[src/rtl/rv32i_pipe_pkg.sv]
// Shared definitions for the RV32I six-register pipeline: hazard FSM states,
// register-address width, stage indices and the load-use match function.
package rv32i_pipe_pkg;

  localparam int REG_ADDR_W = 5;

  // Stage register indices, used to address the stall/flush vectors.
  localparam int STG_PC      = 0;
  localparam int STG_SUB_IF  = 1;
  localparam int STG_IF      = 2;
  localparam int STG_ID      = 3;
  localparam int STG_EX      = 4;
  localparam int STG_SUB_MEM = 5;
  localparam int STG_MEM     = 6;
  localparam int NUM_STAGES  = 7;

  typedef enum logic [1:0] {
    RUN      = 2'd0,
    LU_STALL = 2'd1,
    REDIRECT = 2'd2,
    FREEZE   = 2'd3
  } hz_state_t;

  // True when an in-flight load writes a register the instruction in ID reads.
  // x0 is never a real producer.
  function automatic logic hz_load_use_hit(
    input logic                  valid,
    input logic                  memread,
    input logic [REG_ADDR_W-1:0] rd,
    input logic [REG_ADDR_W-1:0] rs1,
    input logic [REG_ADDR_W-1:0] rs2,
    input logic                  id_valid
  );
    return valid & memread & (rd != '0) & ((rd == rs1) | (rd == rs2)) & id_valid;
  endfunction

endpackage

[src/rtl/hazard_ctrl_unit_if.sv]
// Hazard-controller bundle: pipeline status into the controller, per-stage
// stall/flush controls back out, plus debug state and performance counters.
interface hazard_ctrl_unit_if;
  import rv32i_pipe_pkg::*;

  logic                  id_valid_i;
  logic [REG_ADDR_W-1:0] id_rs1_addr_i;
  logic [REG_ADDR_W-1:0] id_rs2_addr_i;
  logic                  ex_valid_i;
  logic                  ex_memread_i;
  logic [REG_ADDR_W-1:0] ex_rd_addr_i;
  logic                  submem_valid_i;
  logic                  submem_memread_i;
  logic [REG_ADDR_W-1:0] submem_rd_addr_i;
  logic                  ex_take_bj_i;
  logic                  dmem_busy_i;

  logic stall_pc_o;
  logic stall_sub_if_o;
  logic stall_if_o;
  logic stall_id_o;
  logic stall_ex_o;
  logic stall_sub_mem_o;
  logic flush_sub_if_o;
  logic flush_if_o;
  logic flush_id_o;
  logic flush_ex_o;
  logic flush_sub_mem_o;
  logic flush_mem_o;
  logic [1:0]  state_o;
  logic [31:0] lu_stall_cnt_o;
  logic [31:0] redirect_cnt_o;
  logic [31:0] freeze_cnt_o;

  // Pipeline side: reports stage status, receives controls.
  modport master (
    output id_valid_i, id_rs1_addr_i, id_rs2_addr_i,
           ex_valid_i, ex_memread_i, ex_rd_addr_i,
           submem_valid_i, submem_memread_i, submem_rd_addr_i,
           ex_take_bj_i, dmem_busy_i,
    input  stall_pc_o, stall_sub_if_o, stall_if_o, stall_id_o, stall_ex_o, stall_sub_mem_o,
           flush_sub_if_o, flush_if_o, flush_id_o, flush_ex_o, flush_sub_mem_o, flush_mem_o,
           state_o, lu_stall_cnt_o, redirect_cnt_o, freeze_cnt_o
  );

  // Controller side.
  modport slave (
    input  id_valid_i, id_rs1_addr_i, id_rs2_addr_i,
           ex_valid_i, ex_memread_i, ex_rd_addr_i,
           submem_valid_i, submem_memread_i, submem_rd_addr_i,
           ex_take_bj_i, dmem_busy_i,
    output stall_pc_o, stall_sub_if_o, stall_if_o, stall_id_o, stall_ex_o, stall_sub_mem_o,
           flush_sub_if_o, flush_if_o, flush_id_o, flush_ex_o, flush_sub_mem_o, flush_mem_o,
           state_o, lu_stall_cnt_o, redirect_cnt_o, freeze_cnt_o
  );

endinterface

[src/rtl/hz_perf_counter.sv]
// 32-bit event counter that sticks at all-ones instead of wrapping.
module hz_perf_counter (
  input  logic        clk_i,
  input  logic        rst_i,
  input  logic        en_i,
  output logic [31:0] cnt_o
);

  // Count enabled cycles, holding at the maximum value.
  always_ff @(posedge clk_i or posedge rst_i) begin
    if (rst_i) begin
      cnt_o <= '0;
    end else if (en_i && (cnt_o != 32'hFFFF_FFFF)) begin
      cnt_o <= cnt_o + 32'd1;
    end
  end

endmodule

[src/rtl/hazard_ctrl_unit.sv]
// Central stall/flush controller for the six-register RV32I pipeline.
// Handles load-use bubbles, redirect flushes and data-memory freezes.
// Define HAZARD_PERF_CNT_EN to build the load-use/redirect/freeze event
// counters; otherwise the counter outputs read as zero.
module hazard_ctrl_unit
  import rv32i_pipe_pkg::*;
#(
  parameter int unsigned LOAD_USE_CYCLES = 2,
  parameter int unsigned REDIRECT_CYCLES = 1
) (
  input logic               clk_i,
  input logic               rst_i,
  hazard_ctrl_unit_if.slave hz
);

  // Total bubble cycles for an ID/EX producer and a sub-MEM producer.
  localparam logic [2:0] LU_EX_BUBBLES = 3'(LOAD_USE_CYCLES);
  localparam logic [2:0] LU_SM_BUBBLES = 3'(LOAD_USE_CYCLES - 1);
  localparam logic [2:0] RD_CYCLES     = 3'(REDIRECT_CYCLES);

  hz_state_t state_q, state_d;
  hz_state_t saved_q, saved_d;
  hz_state_t eff_state, cur_state;
  logic [2:0] cnt_q, cnt_d;
  logic ex_hit, sm_hit;
  logic [NUM_STAGES-1:0] stall_vec, flush_vec, stall_out, flush_out;

  assign ex_hit = hz_load_use_hit(hz.ex_valid_i, hz.ex_memread_i, hz.ex_rd_addr_i,
                                  hz.id_rs1_addr_i, hz.id_rs2_addr_i, hz.id_valid_i);
  assign sm_hit = hz_load_use_hit(hz.submem_valid_i, hz.submem_memread_i, hz.submem_rd_addr_i,
                                  hz.id_rs1_addr_i, hz.id_rs2_addr_i, hz.id_valid_i);

  // Next-state and stage controls; leaving FREEZE resumes the saved state in the same cycle.
  always_comb begin
    state_d   = state_q;
    saved_d   = saved_q;
    cnt_d     = cnt_q;
    stall_vec = '0;
    flush_vec = '0;
    eff_state = (state_q == FREEZE) ? saved_q : state_q;
    cur_state = eff_state;

    if (hz.dmem_busy_i) begin
      cur_state = FREEZE;
      state_d   = FREEZE;
      saved_d   = eff_state;
      stall_vec[STG_PC]      = 1'b1;
      stall_vec[STG_SUB_IF]  = 1'b1;
      stall_vec[STG_IF]      = 1'b1;
      stall_vec[STG_ID]      = 1'b1;
      stall_vec[STG_EX]      = 1'b1;
      stall_vec[STG_SUB_MEM] = 1'b1;
    end else if (hz.ex_take_bj_i) begin
      saved_d = RUN;
      flush_vec[STG_SUB_IF] = 1'b1;
      flush_vec[STG_IF]     = 1'b1;
      flush_vec[STG_ID]     = 1'b1;
      if (RD_CYCLES != 3'd0) begin
        state_d = REDIRECT;
        cnt_d   = RD_CYCLES;
      end else begin
        state_d = RUN;
        cnt_d   = '0;
      end
    end else begin
      saved_d = RUN;
      state_d = eff_state;
      case (eff_state)
        RUN: begin
          cnt_d = '0;
          if (ex_hit || (sm_hit && (LU_SM_BUBBLES != 3'd0))) begin
            stall_vec[STG_PC]     = 1'b1;
            stall_vec[STG_SUB_IF] = 1'b1;
            stall_vec[STG_IF]     = 1'b1;
            flush_vec[STG_ID]     = 1'b1;
            cnt_d   = ex_hit ? (LU_EX_BUBBLES - 3'd1) : (LU_SM_BUBBLES - 3'd1);
            state_d = (cnt_d != 3'd0) ? LU_STALL : RUN;
          end
        end
        LU_STALL: begin
          stall_vec[STG_PC]     = 1'b1;
          stall_vec[STG_SUB_IF] = 1'b1;
          stall_vec[STG_IF]     = 1'b1;
          flush_vec[STG_ID]     = 1'b1;
          cnt_d   = (cnt_q <= 3'd1) ? 3'd0 : (cnt_q - 3'd1);
          state_d = (cnt_q <= 3'd1) ? RUN : LU_STALL;
        end
        REDIRECT: begin
          flush_vec[STG_IF] = 1'b1;
          cnt_d   = (cnt_q <= 3'd1) ? 3'd0 : (cnt_q - 3'd1);
          state_d = (cnt_q <= 3'd1) ? RUN : REDIRECT;
        end
        default: begin
          state_d = RUN;
          cnt_d   = '0;
        end
      endcase
    end
  end

  // State, saved state and bubble/redirect counter.
  always_ff @(posedge clk_i or posedge rst_i) begin
    if (rst_i) begin
      state_q <= RUN;
      saved_q <= RUN;
      cnt_q   <= '0;
    end else begin
      state_q <= state_d;
      saved_q <= saved_d;
      cnt_q   <= cnt_d;
    end
  end

  assign stall_out = rst_i ? '0 : stall_vec;
  assign flush_out = rst_i ? '0 : flush_vec;

  assign hz.stall_pc_o      = stall_out[STG_PC];
  assign hz.stall_sub_if_o  = stall_out[STG_SUB_IF];
  assign hz.stall_if_o      = stall_out[STG_IF];
  assign hz.stall_id_o      = stall_out[STG_ID];
  assign hz.stall_ex_o      = stall_out[STG_EX];
  assign hz.stall_sub_mem_o = stall_out[STG_SUB_MEM];
  assign hz.flush_sub_if_o  = flush_out[STG_SUB_IF];
  assign hz.flush_if_o      = flush_out[STG_IF];
  assign hz.flush_id_o      = flush_out[STG_ID];
  assign hz.flush_ex_o      = 1'b0;
  assign hz.flush_sub_mem_o = 1'b0;
  assign hz.flush_mem_o     = 1'b0;
  assign hz.state_o         = rst_i ? 2'd0 : cur_state;

`ifdef HAZARD_PERF_CNT_EN
  logic        lu_evt, rd_evt, fz_evt;
  logic [31:0] lu_cnt, rd_cnt, fz_cnt;

  // A PC stall outside a freeze is always a load-use bubble.
  assign lu_evt = stall_vec[STG_PC] & ~hz.dmem_busy_i;
  assign rd_evt = hz.ex_take_bj_i & ~hz.dmem_busy_i;
  assign fz_evt = hz.dmem_busy_i;

  hz_perf_counter u_lu_cnt (.clk_i(clk_i), .rst_i(rst_i), .en_i(lu_evt), .cnt_o(lu_cnt));
  hz_perf_counter u_rd_cnt (.clk_i(clk_i), .rst_i(rst_i), .en_i(rd_evt), .cnt_o(rd_cnt));
  hz_perf_counter u_fz_cnt (.clk_i(clk_i), .rst_i(rst_i), .en_i(fz_evt), .cnt_o(fz_cnt));

  assign hz.lu_stall_cnt_o = lu_cnt;
  assign hz.redirect_cnt_o = rd_cnt;
  assign hz.freeze_cnt_o   = fz_cnt;
`else
  assign hz.lu_stall_cnt_o = '0;
  assign hz.redirect_cnt_o = '0;
  assign hz.freeze_cnt_o   = '0;
`endif

endmodule

[src/flat_wrapper.sv]
// flat-port wrapper written by rule: the top's interface ports become plain ports
module hazard_ctrl_unit_flat import rv32i_pipe_pkg::*;
#(
  parameter int unsigned LOAD_USE_CYCLES = 2,
  parameter int unsigned REDIRECT_CYCLES = 1
)
  (clk_i, rst_i, hz_id_valid_i, hz_id_rs1_addr_i, hz_id_rs2_addr_i, hz_ex_valid_i, hz_ex_memread_i, hz_ex_rd_addr_i, hz_submem_valid_i, hz_submem_memread_i, hz_submem_rd_addr_i, hz_ex_take_bj_i, hz_dmem_busy_i, hz_stall_pc_o, hz_stall_sub_if_o, hz_stall_if_o, hz_stall_id_o, hz_stall_ex_o, hz_stall_sub_mem_o, hz_flush_sub_if_o, hz_flush_if_o, hz_flush_id_o, hz_flush_ex_o, hz_flush_sub_mem_o, hz_flush_mem_o, hz_state_o, hz_lu_stall_cnt_o, hz_redirect_cnt_o, hz_freeze_cnt_o);
  hazard_ctrl_unit_if hz_i ();
  input logic clk_i;
  input logic rst_i;
  input wire logic [$bits(hz_i.id_valid_i)-1:0] hz_id_valid_i;
  input wire logic [$bits(hz_i.id_rs1_addr_i)-1:0] hz_id_rs1_addr_i;
  input wire logic [$bits(hz_i.id_rs2_addr_i)-1:0] hz_id_rs2_addr_i;
  input wire logic [$bits(hz_i.ex_valid_i)-1:0] hz_ex_valid_i;
  input wire logic [$bits(hz_i.ex_memread_i)-1:0] hz_ex_memread_i;
  input wire logic [$bits(hz_i.ex_rd_addr_i)-1:0] hz_ex_rd_addr_i;
  input wire logic [$bits(hz_i.submem_valid_i)-1:0] hz_submem_valid_i;
  input wire logic [$bits(hz_i.submem_memread_i)-1:0] hz_submem_memread_i;
  input wire logic [$bits(hz_i.submem_rd_addr_i)-1:0] hz_submem_rd_addr_i;
  input wire logic [$bits(hz_i.ex_take_bj_i)-1:0] hz_ex_take_bj_i;
  input wire logic [$bits(hz_i.dmem_busy_i)-1:0] hz_dmem_busy_i;
  output wire logic [$bits(hz_i.stall_pc_o)-1:0] hz_stall_pc_o;
  output wire logic [$bits(hz_i.stall_sub_if_o)-1:0] hz_stall_sub_if_o;
  output wire logic [$bits(hz_i.stall_if_o)-1:0] hz_stall_if_o;
  output wire logic [$bits(hz_i.stall_id_o)-1:0] hz_stall_id_o;
  output wire logic [$bits(hz_i.stall_ex_o)-1:0] hz_stall_ex_o;
  output wire logic [$bits(hz_i.stall_sub_mem_o)-1:0] hz_stall_sub_mem_o;
  output wire logic [$bits(hz_i.flush_sub_if_o)-1:0] hz_flush_sub_if_o;
  output wire logic [$bits(hz_i.flush_if_o)-1:0] hz_flush_if_o;
  output wire logic [$bits(hz_i.flush_id_o)-1:0] hz_flush_id_o;
  output wire logic [$bits(hz_i.flush_ex_o)-1:0] hz_flush_ex_o;
  output wire logic [$bits(hz_i.flush_sub_mem_o)-1:0] hz_flush_sub_mem_o;
  output wire logic [$bits(hz_i.flush_mem_o)-1:0] hz_flush_mem_o;
  output wire logic [$bits(hz_i.state_o)-1:0] hz_state_o;
  output wire logic [$bits(hz_i.lu_stall_cnt_o)-1:0] hz_lu_stall_cnt_o;
  output wire logic [$bits(hz_i.redirect_cnt_o)-1:0] hz_redirect_cnt_o;
  output wire logic [$bits(hz_i.freeze_cnt_o)-1:0] hz_freeze_cnt_o;
  assign hz_i.id_valid_i = hz_id_valid_i;
  assign hz_i.id_rs1_addr_i = hz_id_rs1_addr_i;
  assign hz_i.id_rs2_addr_i = hz_id_rs2_addr_i;
  assign hz_i.ex_valid_i = hz_ex_valid_i;
  assign hz_i.ex_memread_i = hz_ex_memread_i;
  assign hz_i.ex_rd_addr_i = hz_ex_rd_addr_i;
  assign hz_i.submem_valid_i = hz_submem_valid_i;
  assign hz_i.submem_memread_i = hz_submem_memread_i;
  assign hz_i.submem_rd_addr_i = hz_submem_rd_addr_i;
  assign hz_i.ex_take_bj_i = hz_ex_take_bj_i;
  assign hz_i.dmem_busy_i = hz_dmem_busy_i;
  assign hz_stall_pc_o = hz_i.stall_pc_o;
  assign hz_stall_sub_if_o = hz_i.stall_sub_if_o;
  assign hz_stall_if_o = hz_i.stall_if_o;
  assign hz_stall_id_o = hz_i.stall_id_o;
  assign hz_stall_ex_o = hz_i.stall_ex_o;
  assign hz_stall_sub_mem_o = hz_i.stall_sub_mem_o;
  assign hz_flush_sub_if_o = hz_i.flush_sub_if_o;
  assign hz_flush_if_o = hz_i.flush_if_o;
  assign hz_flush_id_o = hz_i.flush_id_o;
  assign hz_flush_ex_o = hz_i.flush_ex_o;
  assign hz_flush_sub_mem_o = hz_i.flush_sub_mem_o;
  assign hz_flush_mem_o = hz_i.flush_mem_o;
  assign hz_state_o = hz_i.state_o;
  assign hz_lu_stall_cnt_o = hz_i.lu_stall_cnt_o;
  assign hz_redirect_cnt_o = hz_i.redirect_cnt_o;
  assign hz_freeze_cnt_o = hz_i.freeze_cnt_o;
  hazard_ctrl_unit #(.LOAD_USE_CYCLES(LOAD_USE_CYCLES), .REDIRECT_CYCLES(REDIRECT_CYCLES)) u_core (.clk_i(clk_i), .rst_i(rst_i), .hz(hz_i));
endmodule
[config.mk]
export PLATFORM = ihp-sg13g2
export DESIGN_NAME = hazard_ctrl_unit_flat
export DESIGN_NICKNAME = d
export VERILOG_FILES = /design/src/rtl/rv32i_pipe_pkg.sv /design/src/rtl/hazard_ctrl_unit_if.sv /design/src/rtl/hz_perf_counter.sv /design/src/rtl/hazard_ctrl_unit.sv /design/src/flat_wrapper.sv
export SDC_FILE = /design/constraint.sdc
export NUM_CORES = 1
export LEC_CHECK = 0
export CORE_MARGIN = 24
export CORE_UTILIZATION = 45
export DETAILED_ROUTE_END_ITERATION = 16
export DONT_BUFFER_PORTS = 1
export PLACE_DENSITY = 0.65
export REMOVE_ABC_BUFFERS = 1
export SLEW_MARGIN = 15
export SYNTH_ARGS = -nofsm -noshare
export SYNTH_HDL_FRONTEND = slang
export SYNTH_SLANG_ARGS = --single-unit
[constraint.sdc]
create_clock -name clk_i -period 1.55 [get_ports clk_i]
set_input_delay 0.155 -clock clk_i [delete_from_list [all_inputs] [get_ports clk_i]]
set_output_delay 0.155 -clock clk_i [all_outputs]
set_load 0.1 [all_outputs]
==> results of run 1 <==
## power by group through the flow
stage	Sequential [uW]	Clock (uW)	Combinational [uW]
after CTS	252	79.4	599
after detailed placement	255	0	597
after global placement	255	0	595
after floorplan	254	0	567
final	254	77.5	624
after global routing	254	89.4	643
## synth_stat cells (all sizes together)
cell,n,area (sq um)
buf,103,747.5
nor2,12,87.09
xor2,12,174.2
inv,10,59.88
xnor2,9,130.6
a21oi,8,72.58
dfrbpq,7,342.9
nor3,6,54.43
nand3,5,45.36
o21ai,5,45.36
a221oi,3,43.55
nand2,3,21.77
nand4,3,32.66
nor4,3,32.66
a21o,1,12.70
and2,1,9.072
nand2b,1,9.072
tielo,1,7.258
## layout make-up
class	count	area (sq um)	area share, %
tie	99	718.5	33.47
inverter	10	61.69	2.874
multi-input combinational	72	772.9	36.01
clock inverter	1	5.443	0.2536
clock buffer	3	27.22	1.268
timing repair buffer	16	212.3	9.890
sequential	7	348.4	16.23
## what timing repair did
item,4_1_cts,5_1_grt
pin swaps,1,5
setup buffers,1,3
gates resized for setup,0,6
endpoints found under the setup margin,3,3
gates cloned,0,0
## final timing paths
check                                  startpoint  depth (start not counted)                 to  slack (ps)
worst max-delay path            u_core.state_q[1]                          8  hz_stall_sub_if_o         150
worst min-delay path               hz_dmem_busy_i                          1    u_core.cnt_q[0]          90
worst max register to register  u_core.state_q[1]                          7    u_core.cnt_q[0]         580
worst min register to register    u_core.cnt_q[2]                          2    u_core.cnt_q[2]         300
max in group asynchronous                   rst_i                          1    u_core.cnt_q[1]        1210
min in group asynchronous                   rst_i                          1  u_core.saved_q[1]         320
## routing by layer
layer   vias to the layer above  wire (um)
Metal5                        -          0
Metal4                        0         51
Metal3                       14       3114
Metal2                      416       2934
Metal1                      449          -
## state kept, by name, summed over array words and instances (netlist names)
| signal | count |
|---|---|
| u_core.saved_q | 2 |
| u_core.state_q | 2 |
| u_core.cnt_q | 3 |
## through the flow
step	total power, uW	instances
floorplan	821.3	188
global placement	849.8	200
detailed placement	852.4	200
CTS	930.5	205
global route	986.5	208
finish	955.4	208
## logic make-up after synthesis
logic type | Yosys count | synth area share (%)
other | 1 | 0.3763
xor gates and xnor gates | 21 | 15.80
DFF | 7 | 17.78
and+or+nand+nor | 34 | 15.15
buffers and inverters | 113 | 41.86
AOI/OAI and AO/OA | 17 | 9.031
==> metrics.md, run 1 <==
| Metric | Value |
|---|---|
| Crit start category | register |
| PnR worst setup slack | 150.6 ps |
| Worst Hold Slack | 87.02 ps |
| Post-synthesis sequential area ratio | 17.78% |
| Metal3 Resource Use GR | 11.29% |
| CP delay by family, top | compound AO/OA/AOI/OAI gates |
| CP required | 1390 ps |
| DRT iter0 DRCs | 32 |
| DPL Wire Length | 5682 um |
| Global Route Usage Sum | 6.254% |
| Final Critical Period | 1399 ps |
| Worst VDD drop | 2607 uV |
| Avg Synthesized Cell Area | 9.993 sq um |
| Core Region | 0.003948 sq mm |
| Seq cells post-synth | 7 |
| Status | complete, no violations |
| Drt total wl | 6101 um |
| Grt ovf | 0 |
| Worst Hold Class | in -> reg |
| Clk pin slew, worst setup/hold paths | 40 ps |
| Routed len/inst | 29.33 um |
| Critical path's largest stage delay | 200 ps |
| # DRC | 0 |
| Placement Cell Area | 0.002052 sq mm |
| Die width | 113.5 um |
| Worst path most repeated cell | a221oi_1 |
| Unrepaired setup endpoints after global routing | true |
| Setup CP Type | reg -> out |
| Vias | 879 |
| Worst Path Buf+Inv | 3 |
| RD Place Congestion | 0.6251 |
| Synth cell types | 19 |
| Synth warn | 1 |
| Clock latency on the worst-skew pair | 140 ps |
| Register share of total power | 26.6% |
| Max Freq | 714.6 MHz |
| Slew margin rel. | 83.02% |
| Arrival time worst endpoint | 1240 ps |
| Most frequent cells in the layout | tielo, nor2_1, xor2_1 |
| TritonCTS clock tree | done |
| Routed vias/inst | 4.226 |
| Clock network fraction of design power | 8.1% |
| Num CTS Buffers | 3 |
| Pre-CTS setup slack | 105.6 ps |
| Initial antenna violation count | 0 |
| Power Density | 445.1 mW/mm^2 |
| # fillers | 229 |
| Net Switching | 614.7 uW |
| Clock Path Buffers | 2 |
| Final non-filler cell area | 0.002146 sq mm |
| Fin. max-slew vios | 0 |
| Final-report hold violation count | 0 |
| Row cnt | 16 |
| Most used routing layer | Metal2 |
| Vias in the first global route | 993 |
| N_taps | 0 |
| Metal4 Usage GRT | 0% |
| Final setup vio count | 0 |
| Critical-path cell list | inv_4, o21ai_1, nand4_1, a221oi_1, nor2_1, a221oi_1, buf_2, buf_16 |
| Critical path fanouts, max | 3 |
| CP max stage cell | dfrbpq_2 |
| Synthesis-to-layout area growth | 11.29% |
| Slew @ Worst Pin | 425.8 ps |
| Layout cell share with drive strength beyond 1 | 8.654% |
| H-tree lvl count | 1 |
| Pleak | 0.1196 uW |
| Combinational Power Share | 65.3% |
| Die span in y | 113.5 um |
| Clock sinks | 7 |
| I/O Pins | 139 |
| Pre-Repair DR Iteration Count | 4 |
| Metal2 capacity usage during global routing | 13.99% |
| Pins over their fanout limit | 0 |
| Crit share post-route | 90.28% |
| Root buffer cell | buf_2 |
| Starting Density | 48.85% |
| Mapped cell area | 0.001929 sq mm |
| Core Util, Final | 54.37% |
| Post-Synthesis Cells | 193 |
| Routed Antenna Nets | 0 |
| Final Skew | 2.307 ps |
| Nets | 238 |
| Sw frac | 64.34% |
| First-pass GRT wire length | 8143 um |
| Die area | 0.01287 sq mm |
| TNS Setup | 0 ps |
| Power Internal | 340.5 uW |
| MaxCap Viol Count | 0 |
| Crit. End Element | output port |
| Number of diodes | 0 |
| Port bufs | 0 |
| Pin count of the biggest net entering global routing | 9 |
| Commonest non-fill, non-tap cell in the layout | tielo |
| Hold buffers post-CTS | 0 |
(Power assumes the default switching activity.)
==> inputs of run 2 (changes only) <==
--- a/config.mk
+++ b/config.mk
@@ -10,7 +10,6 @@
 export DETAILED_ROUTE_END_ITERATION = 16
 export DONT_BUFFER_PORTS = 1
 export PLACE_DENSITY = 0.65
-export REMOVE_ABC_BUFFERS = 1
 export SLEW_MARGIN = 15
 export SYNTH_ARGS = -nofsm -noshare
 export SYNTH_HDL_FRONTEND = slang
==> run 2 against run 1 <==
Clock skew is 5.7 ps higher; global-route usage is 0.057 points lower; critical path depth is 1 lower; hold slack worse by 12 ps; register-to-register slack worse by 50 ps; final cell count is 0.48% higher; sequential share of layout area is 0.48 points lower; clock power is 6.7% higher.
==> metrics.md, run 2 (synthesis results as in run 1) <==
| Metric | Value |
|---|---|
| Final non-filler cell area | 0.002212 sq mm (was 0.002146 sq mm) |
| RD Place Congestion | 0.5855 (was 0.6251) |
| Core Region | 0.003948 sq mm (unchanged) |
| Largest register FFs | 3 (unchanged) |
| Biggest register | u_core.cnt_q (unchanged) |
| Routed vias/inst | 4.129 (was 4.226) |
| Unrepaired setup endpoints after global routing | true (unchanged) |
| Pin count of the biggest net entering global routing | 9 (unchanged) |
| Vias | 863 (was 879) |
| CP required | 1390 ps (about the same) |
| TritonCTS clock tree | done (unchanged) |
| Slew margin rel. | 82.83% (was 83.02%) |
| Pleak | 0.1173 uW (was 0.1196 uW) |
| Starting Density | 48.85% (unchanged) |
| Root buffer cell | buf_2 (unchanged) |
| CP Launch Point | u_core.state_q[0] (was u_core.state_q[1]) |
| Routed len/inst | 29.27 um (was 29.33 um) |
| Total power | 968.8 uW (was 955.4 uW) |
| Die width | 113.5 um (unchanged) |
| Global Route Usage Sum | 6.197% (was 6.254%) |
| MaxCap Viol Count | 0 (unchanged) |
| Num CTS Buffers | 3 (unchanged) |
| Pre-Repair DR Iteration Count | 4 (unchanged) |
| Setup CP Type | reg -> out (unchanged) |
| Clock latency on the worst-skew pair | 150 ps (was 140 ps) |
| Grt ovf | 0 (unchanged) |
| H-tree lvl count | 1 (unchanged) |
| Layout cell share with drive strength beyond 1 | 9.091% (was 8.654%) |
| DR WL Metal4 | 89 um (was 51 um) |
| Arrival time worst endpoint | 1300 ps (was 1240 ps) |
| Max Freq | 685.8 MHz (was 714.6 MHz) |
| Final Critical Period | 1458 ps (was 1399 ps) |
| Die span in y | 113.5 um (unchanged) |
| Worst VDD drop | 2697 uV (was 2607 uV) |
| Port bufs | 0 (unchanged) |
| N_taps | 0 (unchanged) |
| Crit share post-route | 94.08% (was 90.28%) |
| Drt total wl | 6118 um (was 6101 um) |
| Min-Delay Startpoint | hz_dmem_busy_i (unchanged) |
| Clock Path Buffers | 2 (unchanged) |
| Routed wl Metal3 | 2918 um (was 3114 um) |
| DPL Wire Length | 5705 um (was 5682 um) |
| # DRC | 0 (unchanged) |
| Largest regs | u_core.cnt_q x3, u_core.saved_q x2, u_core.state_q x2 (unchanged) |
| Clock sinks | 7 (unchanged) |
| Commonest non-fill, non-tap cell in the layout | tielo (unchanged) |
| Die area | 0.01287 sq mm (unchanged) |
| Final setup vio count | 0 (unchanged) |
| Number of diodes | 0 (unchanged) |
| Vias in the first global route | 922 (was 993) |
| Slew @ Worst Pin | 430.4 ps (was 425.8 ps) |
| Placement Cell Area | 0.002123 sq mm (was 0.002052 sq mm) |
| Pins over their fanout limit | 0 (unchanged) |
| Worst Hold Class | in -> reg (unchanged) |
| Initial antenna violation count | 0 (unchanged) |
| Hold buffers post-CTS | 0 (unchanged) |
| Final Skew | 7.973 ps (was 2.307 ps) |
| Power Density | 438.0 mW/mm^2 (was 445.1 mW/mm^2) |
| Clk pin slew, worst setup/hold paths | 50 ps (was 40 ps) |
| Row cnt | 16 (unchanged) |
| Fin. max-slew vios | 0 (unchanged) |
| Nets | 239 (was 238) |
| Status | complete, no violations (unchanged) |
| Crit start category | register (unchanged) |
| First-pass GRT wire length | 8071 um (was 8143 um) |
| Critical path fanouts, max | 5 (was 3) |
| Most frequent cells in the layout | tielo, xor2_1, nor2_1 (was tielo, nor2_1, xor2_1) |
| Crit. End Element | output port (unchanged) |
| WL Metal2 | 3111 um (was 2934 um) |
| Reg-to-reg startpoint | u_core.state_q[0] (was u_core.state_q[1]) |
| Routed Antenna Nets | 0 (unchanged) |
| I/O Pins | 139 (unchanged) |
| Synthesis-to-layout area growth | 14.68% (was 11.29%) |
| DRT iter0 DRCs | 41 (was 32) |
| Final-report hold violation count | 0 (unchanged) |
[run 2: cell count changes in the layout (fill, tap and decap cells not counted), sizes merged]
cell and delta:
buf +1
[run 2: worst paths after layout]
check,endpoint,slack [ps],cells after the start
worst max register to register,u_core.state_q[0],530,6
worst max-delay path,hz_stall_sub_if_o,90,7
worst min-delay path,u_core.cnt_q[0],80,1
min in group asynchronous,u_core.state_q[0],320,1
max in group asynchronous,u_core.cnt_q[1],1200,1
worst min register to register,u_core.cnt_q[2],280,2
[run 2: cell type report]
cell class                 instances  area [sq um]
fill                             223          1736
inverter                          10         61.69
timing repair buffer              17         275.8
clock inverter                     1         5.443
tie                               99         718.5
sequential                         7         348.4
multi-input combinational         72         774.7
clock buffer                       3         27.22
[run 2: metrics by stage]
stage / hold slack (ps) / utilization [%] / TNS, ps / std cells / worst slack, ps
after floorplan: 229.9 / - / -2159 / 291 / -882.6
after global placement: 241.0 / 53.77 / 0 / 202 / 113.2
after detailed placement: 243.3 / 53.77 / 0 / 202 / 92.78
after CTS: 77.61 / 54.78 / 0 / 206 / 10.02
after global routing: 77.50 / 56.02 / -15.38 / 209 / -5.883
final: 75.47 / 56.02 / 0 / 209 / 91.80
[run 2: repair_timing]
item / in CTS / in global routing
setup endpoints to repair: 3 / 3
pin swaps: 0 / 5
hold endpoints to repair: 0 / 0
resized for setup: 2 / 4
setup buffers: 0 / 3
[run 2: where the power goes]
| part | switching (uW) | total [uW] | internal [uW] |
|---|---|---|---|
| combinational | 573 | 632 | 58.9 |
| sequential | 4.36 | 254 | 250 |
| clock | 42.5 | 82.7 | 40.2 |
| total | 620 | 969 | 349 |
[run 2: routing by layer]
metal / part of all wire, % / track usage, %
Metal4: 1.5 / 0
Metal5: 0 / 0
Metal2: 51 / 15.19
Metal3: 48 / 10.17
[run 2: critical path, cell delays in order, from the launching register on]
cell	delay, ps
dfrbpq_2	210
a21o_1	150
nand4_1	130
a221oi_1	160
nor2_1	90
a221oi_1	140
buf_4	170
buf_16	100
==> inputs of run 3 (changes only) <==
--- a/config.mk
+++ b/config.mk
@@ -10,7 +10,6 @@
 export DETAILED_ROUTE_END_ITERATION = 16
 export DONT_BUFFER_PORTS = 1
 export PLACE_DENSITY = 0.65
-export SLEW_MARGIN = 15
 export SYNTH_ARGS = -nofsm -noshare
 export SYNTH_HDL_FRONTEND = slang
 export SYNTH_SLANG_ARGS = --single-unit
==> constraint.sdc (replaced) <==
create_clock -name clk_i -period 1.7 [get_ports clk_i]
set_input_delay 0.255 -clock clk_i [delete_from_list [all_inputs] [get_ports clk_i]]
set_output_delay 0.255 -clock clk_i [all_outputs]
set_load 0.1 [all_outputs]
==> run 3 against run 2 <==
Die area unchanged; flip-flop and latch count unchanged; clock skew down 3.5 ps; clock power down 9.8%; final cell count down 1.9%; final area down 4.7%; sequential power down 9.4%; critical path depth unchanged; hold slack better by 100 ps; combinational power down 11%; worst setup slack better by 37 ps; count of clock-buffer cells in the layout unchanged; critical endpoint is now hz_stall_if_o.
==> metrics.md, run 3 (synthesis results as in run 1) <==
| Metric | Value |
|---|---|
| Routed len/inst | 29.78 um (was 29.27 um) |
| Largest register FFs | 3 (unchanged) |
| Worst Path Buf+Inv | 2 (unchanged) |
| Power Density | 411.8 mW/mm^2 (was 438.0 mW/mm^2) |
| N_taps | 0 (unchanged) |
| Fin. max-slew vios | 0 (unchanged) |
| R2R Setup Slk | 640 ps (was 530 ps) |
| Arrival time worst endpoint | 1320 ps (was 1300 ps) |
| CP delay by family, top | compound AO/OA/AOI/OAI gates (unchanged) |
| Storage cell area | 342.9 sq um (was 348.4 sq um) |
| CP max stage cell | dfrbpq_1 (was dfrbpq_2) |
| Largest regs | u_core.cnt_q x3, u_core.saved_q x2, u_core.state_q x2 (unchanged) |
| I/O Pins | 139 (unchanged) |
| Reg2reg end | u_core.cnt_q[0] (was u_core.state_q[0]) |
| Critical path fanouts, max | 5 (unchanged) |
| Clock sinks | 7 (unchanged) |
| Most used routing layer | Metal2 (unchanged) |
| Worst Hold Class | in -> reg (unchanged) |
| WHS Endpoint | u_core.cnt_q[0] (unchanged) |
| PnR worst setup slack | 129.1 ps (was 91.80 ps) |
| Vias | 823 (was 863) |
| Critical path's largest stage delay | 230 ps (was 210 ps) |
| Final-report hold violation count | 0 (unchanged) |
| Setup CP Type | reg -> out (unchanged) |
| Clock Path Buffers | 2 (unchanged) |
| Grt ovf | 0 (unchanged) |
| H-tree lvl count | 1 (unchanged) |
| DPL Wire Length | 5692 um (was 5705 um) |
| Crit. End Element | output port (unchanged) |
| Crit start category | register (unchanged) |
| Final Critical Period | 1571 ps |
| First-pass GRT wire length | 7912 um (was 8071 um) |
| Root buffer cell | buf_2 (unchanged) |
| Metal2 capacity usage during global routing | 14.51% (was 15.19%) |
| Pins over their fanout limit | 0 (unchanged) |
| CP required | 1440 ps (was 1390 ps) |
| Worst Hold Depth | 1 (unchanged) |
| Pin count of the biggest net entering global routing | 9 (unchanged) |
| # DRC | 0 (unchanged) |
| Status | complete, no violations (unchanged) |
| Unrepaired setup endpoints after global routing | false (was true) |
| Final setup vio count | 0 (unchanged) |
| Max Freq | 636.6 MHz |
| R2R depth | 6 (unchanged) |
| Commonest non-fill, non-tap cell in the layout | tielo (unchanged) |
| Crit share post-route | 92.41% |
| Port bufs | 0 (unchanged) |
| Core Region | 0.003948 sq mm (unchanged) |
| Die area | 0.01287 sq mm (unchanged) |
| Final Skew | 4.510 ps (was 7.973 ps) |
| Clk pin slew, worst setup/hold paths | 50 ps (about the same) |
| Die span in y | 113.5 um (unchanged) |
| TritonCTS clock tree | done (unchanged) |
| Biggest register | u_core.cnt_q (unchanged) |
| Routed vias/inst | 4.015 (was 4.129) |
| Slew @ Worst Pin | 439.2 ps (was 430.4 ps) |
| Global Route Usage Sum | 6.100% (was 6.197%) |
| Num CTS Buffers | 3 (unchanged) |
| Pre-Repair DR Iteration Count | 4 (unchanged) |
| Worst path most repeated cell | a221oi_1 (unchanged) |
| Row cnt | 16 (unchanged) |
| TNS Setup | 0 ps (unchanged) |
| Layout cell share with drive strength beyond 1 | 6.341% (was 9.091%) |
| Vias in the first global route | 881 (was 922) |
| Min-Delay Startpoint | hz_dmem_busy_i (unchanged) |
| Nets | 235 (was 239) |
| Pleak | 0.1190 uW (was 0.1173 uW) |
| Number of diodes | 0 (unchanged) |
| Synthesis-to-layout area growth | 9.313% (was 14.68%) |
| Starting Density | 48.85% (unchanged) |
| Die width | 113.5 um (unchanged) |
| Multi-input logic area | 774.7 sq um (unchanged) |
| Drt total wl | 6104 um (was 6118 um) |
| Metal4 Usage GRT | 0% (unchanged) |
| Most frequent cells in the layout | tielo, xor2_1, nor2_1 (unchanged) |
| Slew margin rel. | 82.48% (was 82.83%) |
| Routed Antenna Nets | 0 (unchanged) |
| DRT iter0 DRCs | 35 (was 41) |
| Worst VDD drop | 3237 uV (was 2697 uV) |
| RD Place Congestion | 0.5971 (was 0.5855) |
| Metal3 Resource Use GR | 10.35% (was 10.17%) |
| # fillers | 241 (was 223) |
| Worst Hold Slack | 178.9 ps (was 75.47 ps) |
| Initial antenna violation count | 0 (unchanged) |
| Clock latency on the worst-skew pair | 150 ps (about the same) |
| Reg-to-reg startpoint | u_core.state_q[0] (unchanged) |
| Pre-CTS setup slack | 40.30 ps (was 92.78 ps) |
| Critical-path cell list | a21o_1, nand4_1, a221oi_1, nor2_1, a221oi_1, buf_2, buf_8 (was a21o_1, nand4_1, a221oi_1, nor2_1, a221oi_1, buf_4, buf_16) |
| MaxCap Viol Count | 0 (unchanged) |
[run 3: how the worst max path moves through the flow]
stage | start | to | cells after the start
floorplan | hz_id_rs2_addr_i[3] | hz_stall_pc_o | 7
global placement | hz_id_rs2_addr_i[3] | hz_stall_sub_if_o | 7
detailed placement | hz_id_rs2_addr_i[4] | hz_stall_pc_o | 7
CTS | u_core.state_q[0] | hz_stall_sub_if_o | 7
global route | u_core.saved_q[1] | hz_stall_pc_o | 8
finish | u_core.state_q[0] | hz_stall_if_o | 7
[run 3: metal layers]
layer | routed length (um) | share of wire [%]
Metal2 | 3103 | 51
Metal3 | 2957 | 48
Metal4 | 43 | 0.70
Metal5 | 0 | 0
[run 3: per-stage QoR]
stage	area [sq um]	util (%)	instances	power, uW
2_1_floorplan	2647	-	291	796.7
3_3_place_gp	2045	51.79	200	773.7
3_5_place_dp	2045	51.79	200	775.8
4_1_cts	2087	52.85	205	851.6
5_1_grt	2108	53.40	205	895.0
6_report	2108	53.40	205	868.3
[run 3: cell type report]
| type | instances | area share [%] |
|---|---|---|
| repair buffers | 13 | 8.520 |
| flip-flops and latches | 7 | 16.27 |
| tie cells | 99 | 34.08 |
| clock inverters | 1 | 0.2582 |
| inverters | 10 | 2.840 |
| clock buffers | 3 | 1.291 |
| multi-input cells | 72 | 36.75 |
[run 3: what timing repair did]
action                                  4_1_cts  5_1_grt
endpoints found under the setup margin        2        2
pin swaps                                     1        1
gates resized for setup                       0        1
setup buffers                                 1        0
hold buffers                                  0        0
[run 3: worst register-to-register path: stages, from the launching register on]
cell	delay (ps)
dfrbpq_1	230
a21o_1	170
nand4_1	140
a221oi_1	160
buf_1	140
nor4_1	50
a21oi_1	60
[run 3: power by group]
group	internal, uW	switching (uW)
Clock	36.6	37.9
Sequential	226	3.94
Combinational	43.7	520
Total	306	562
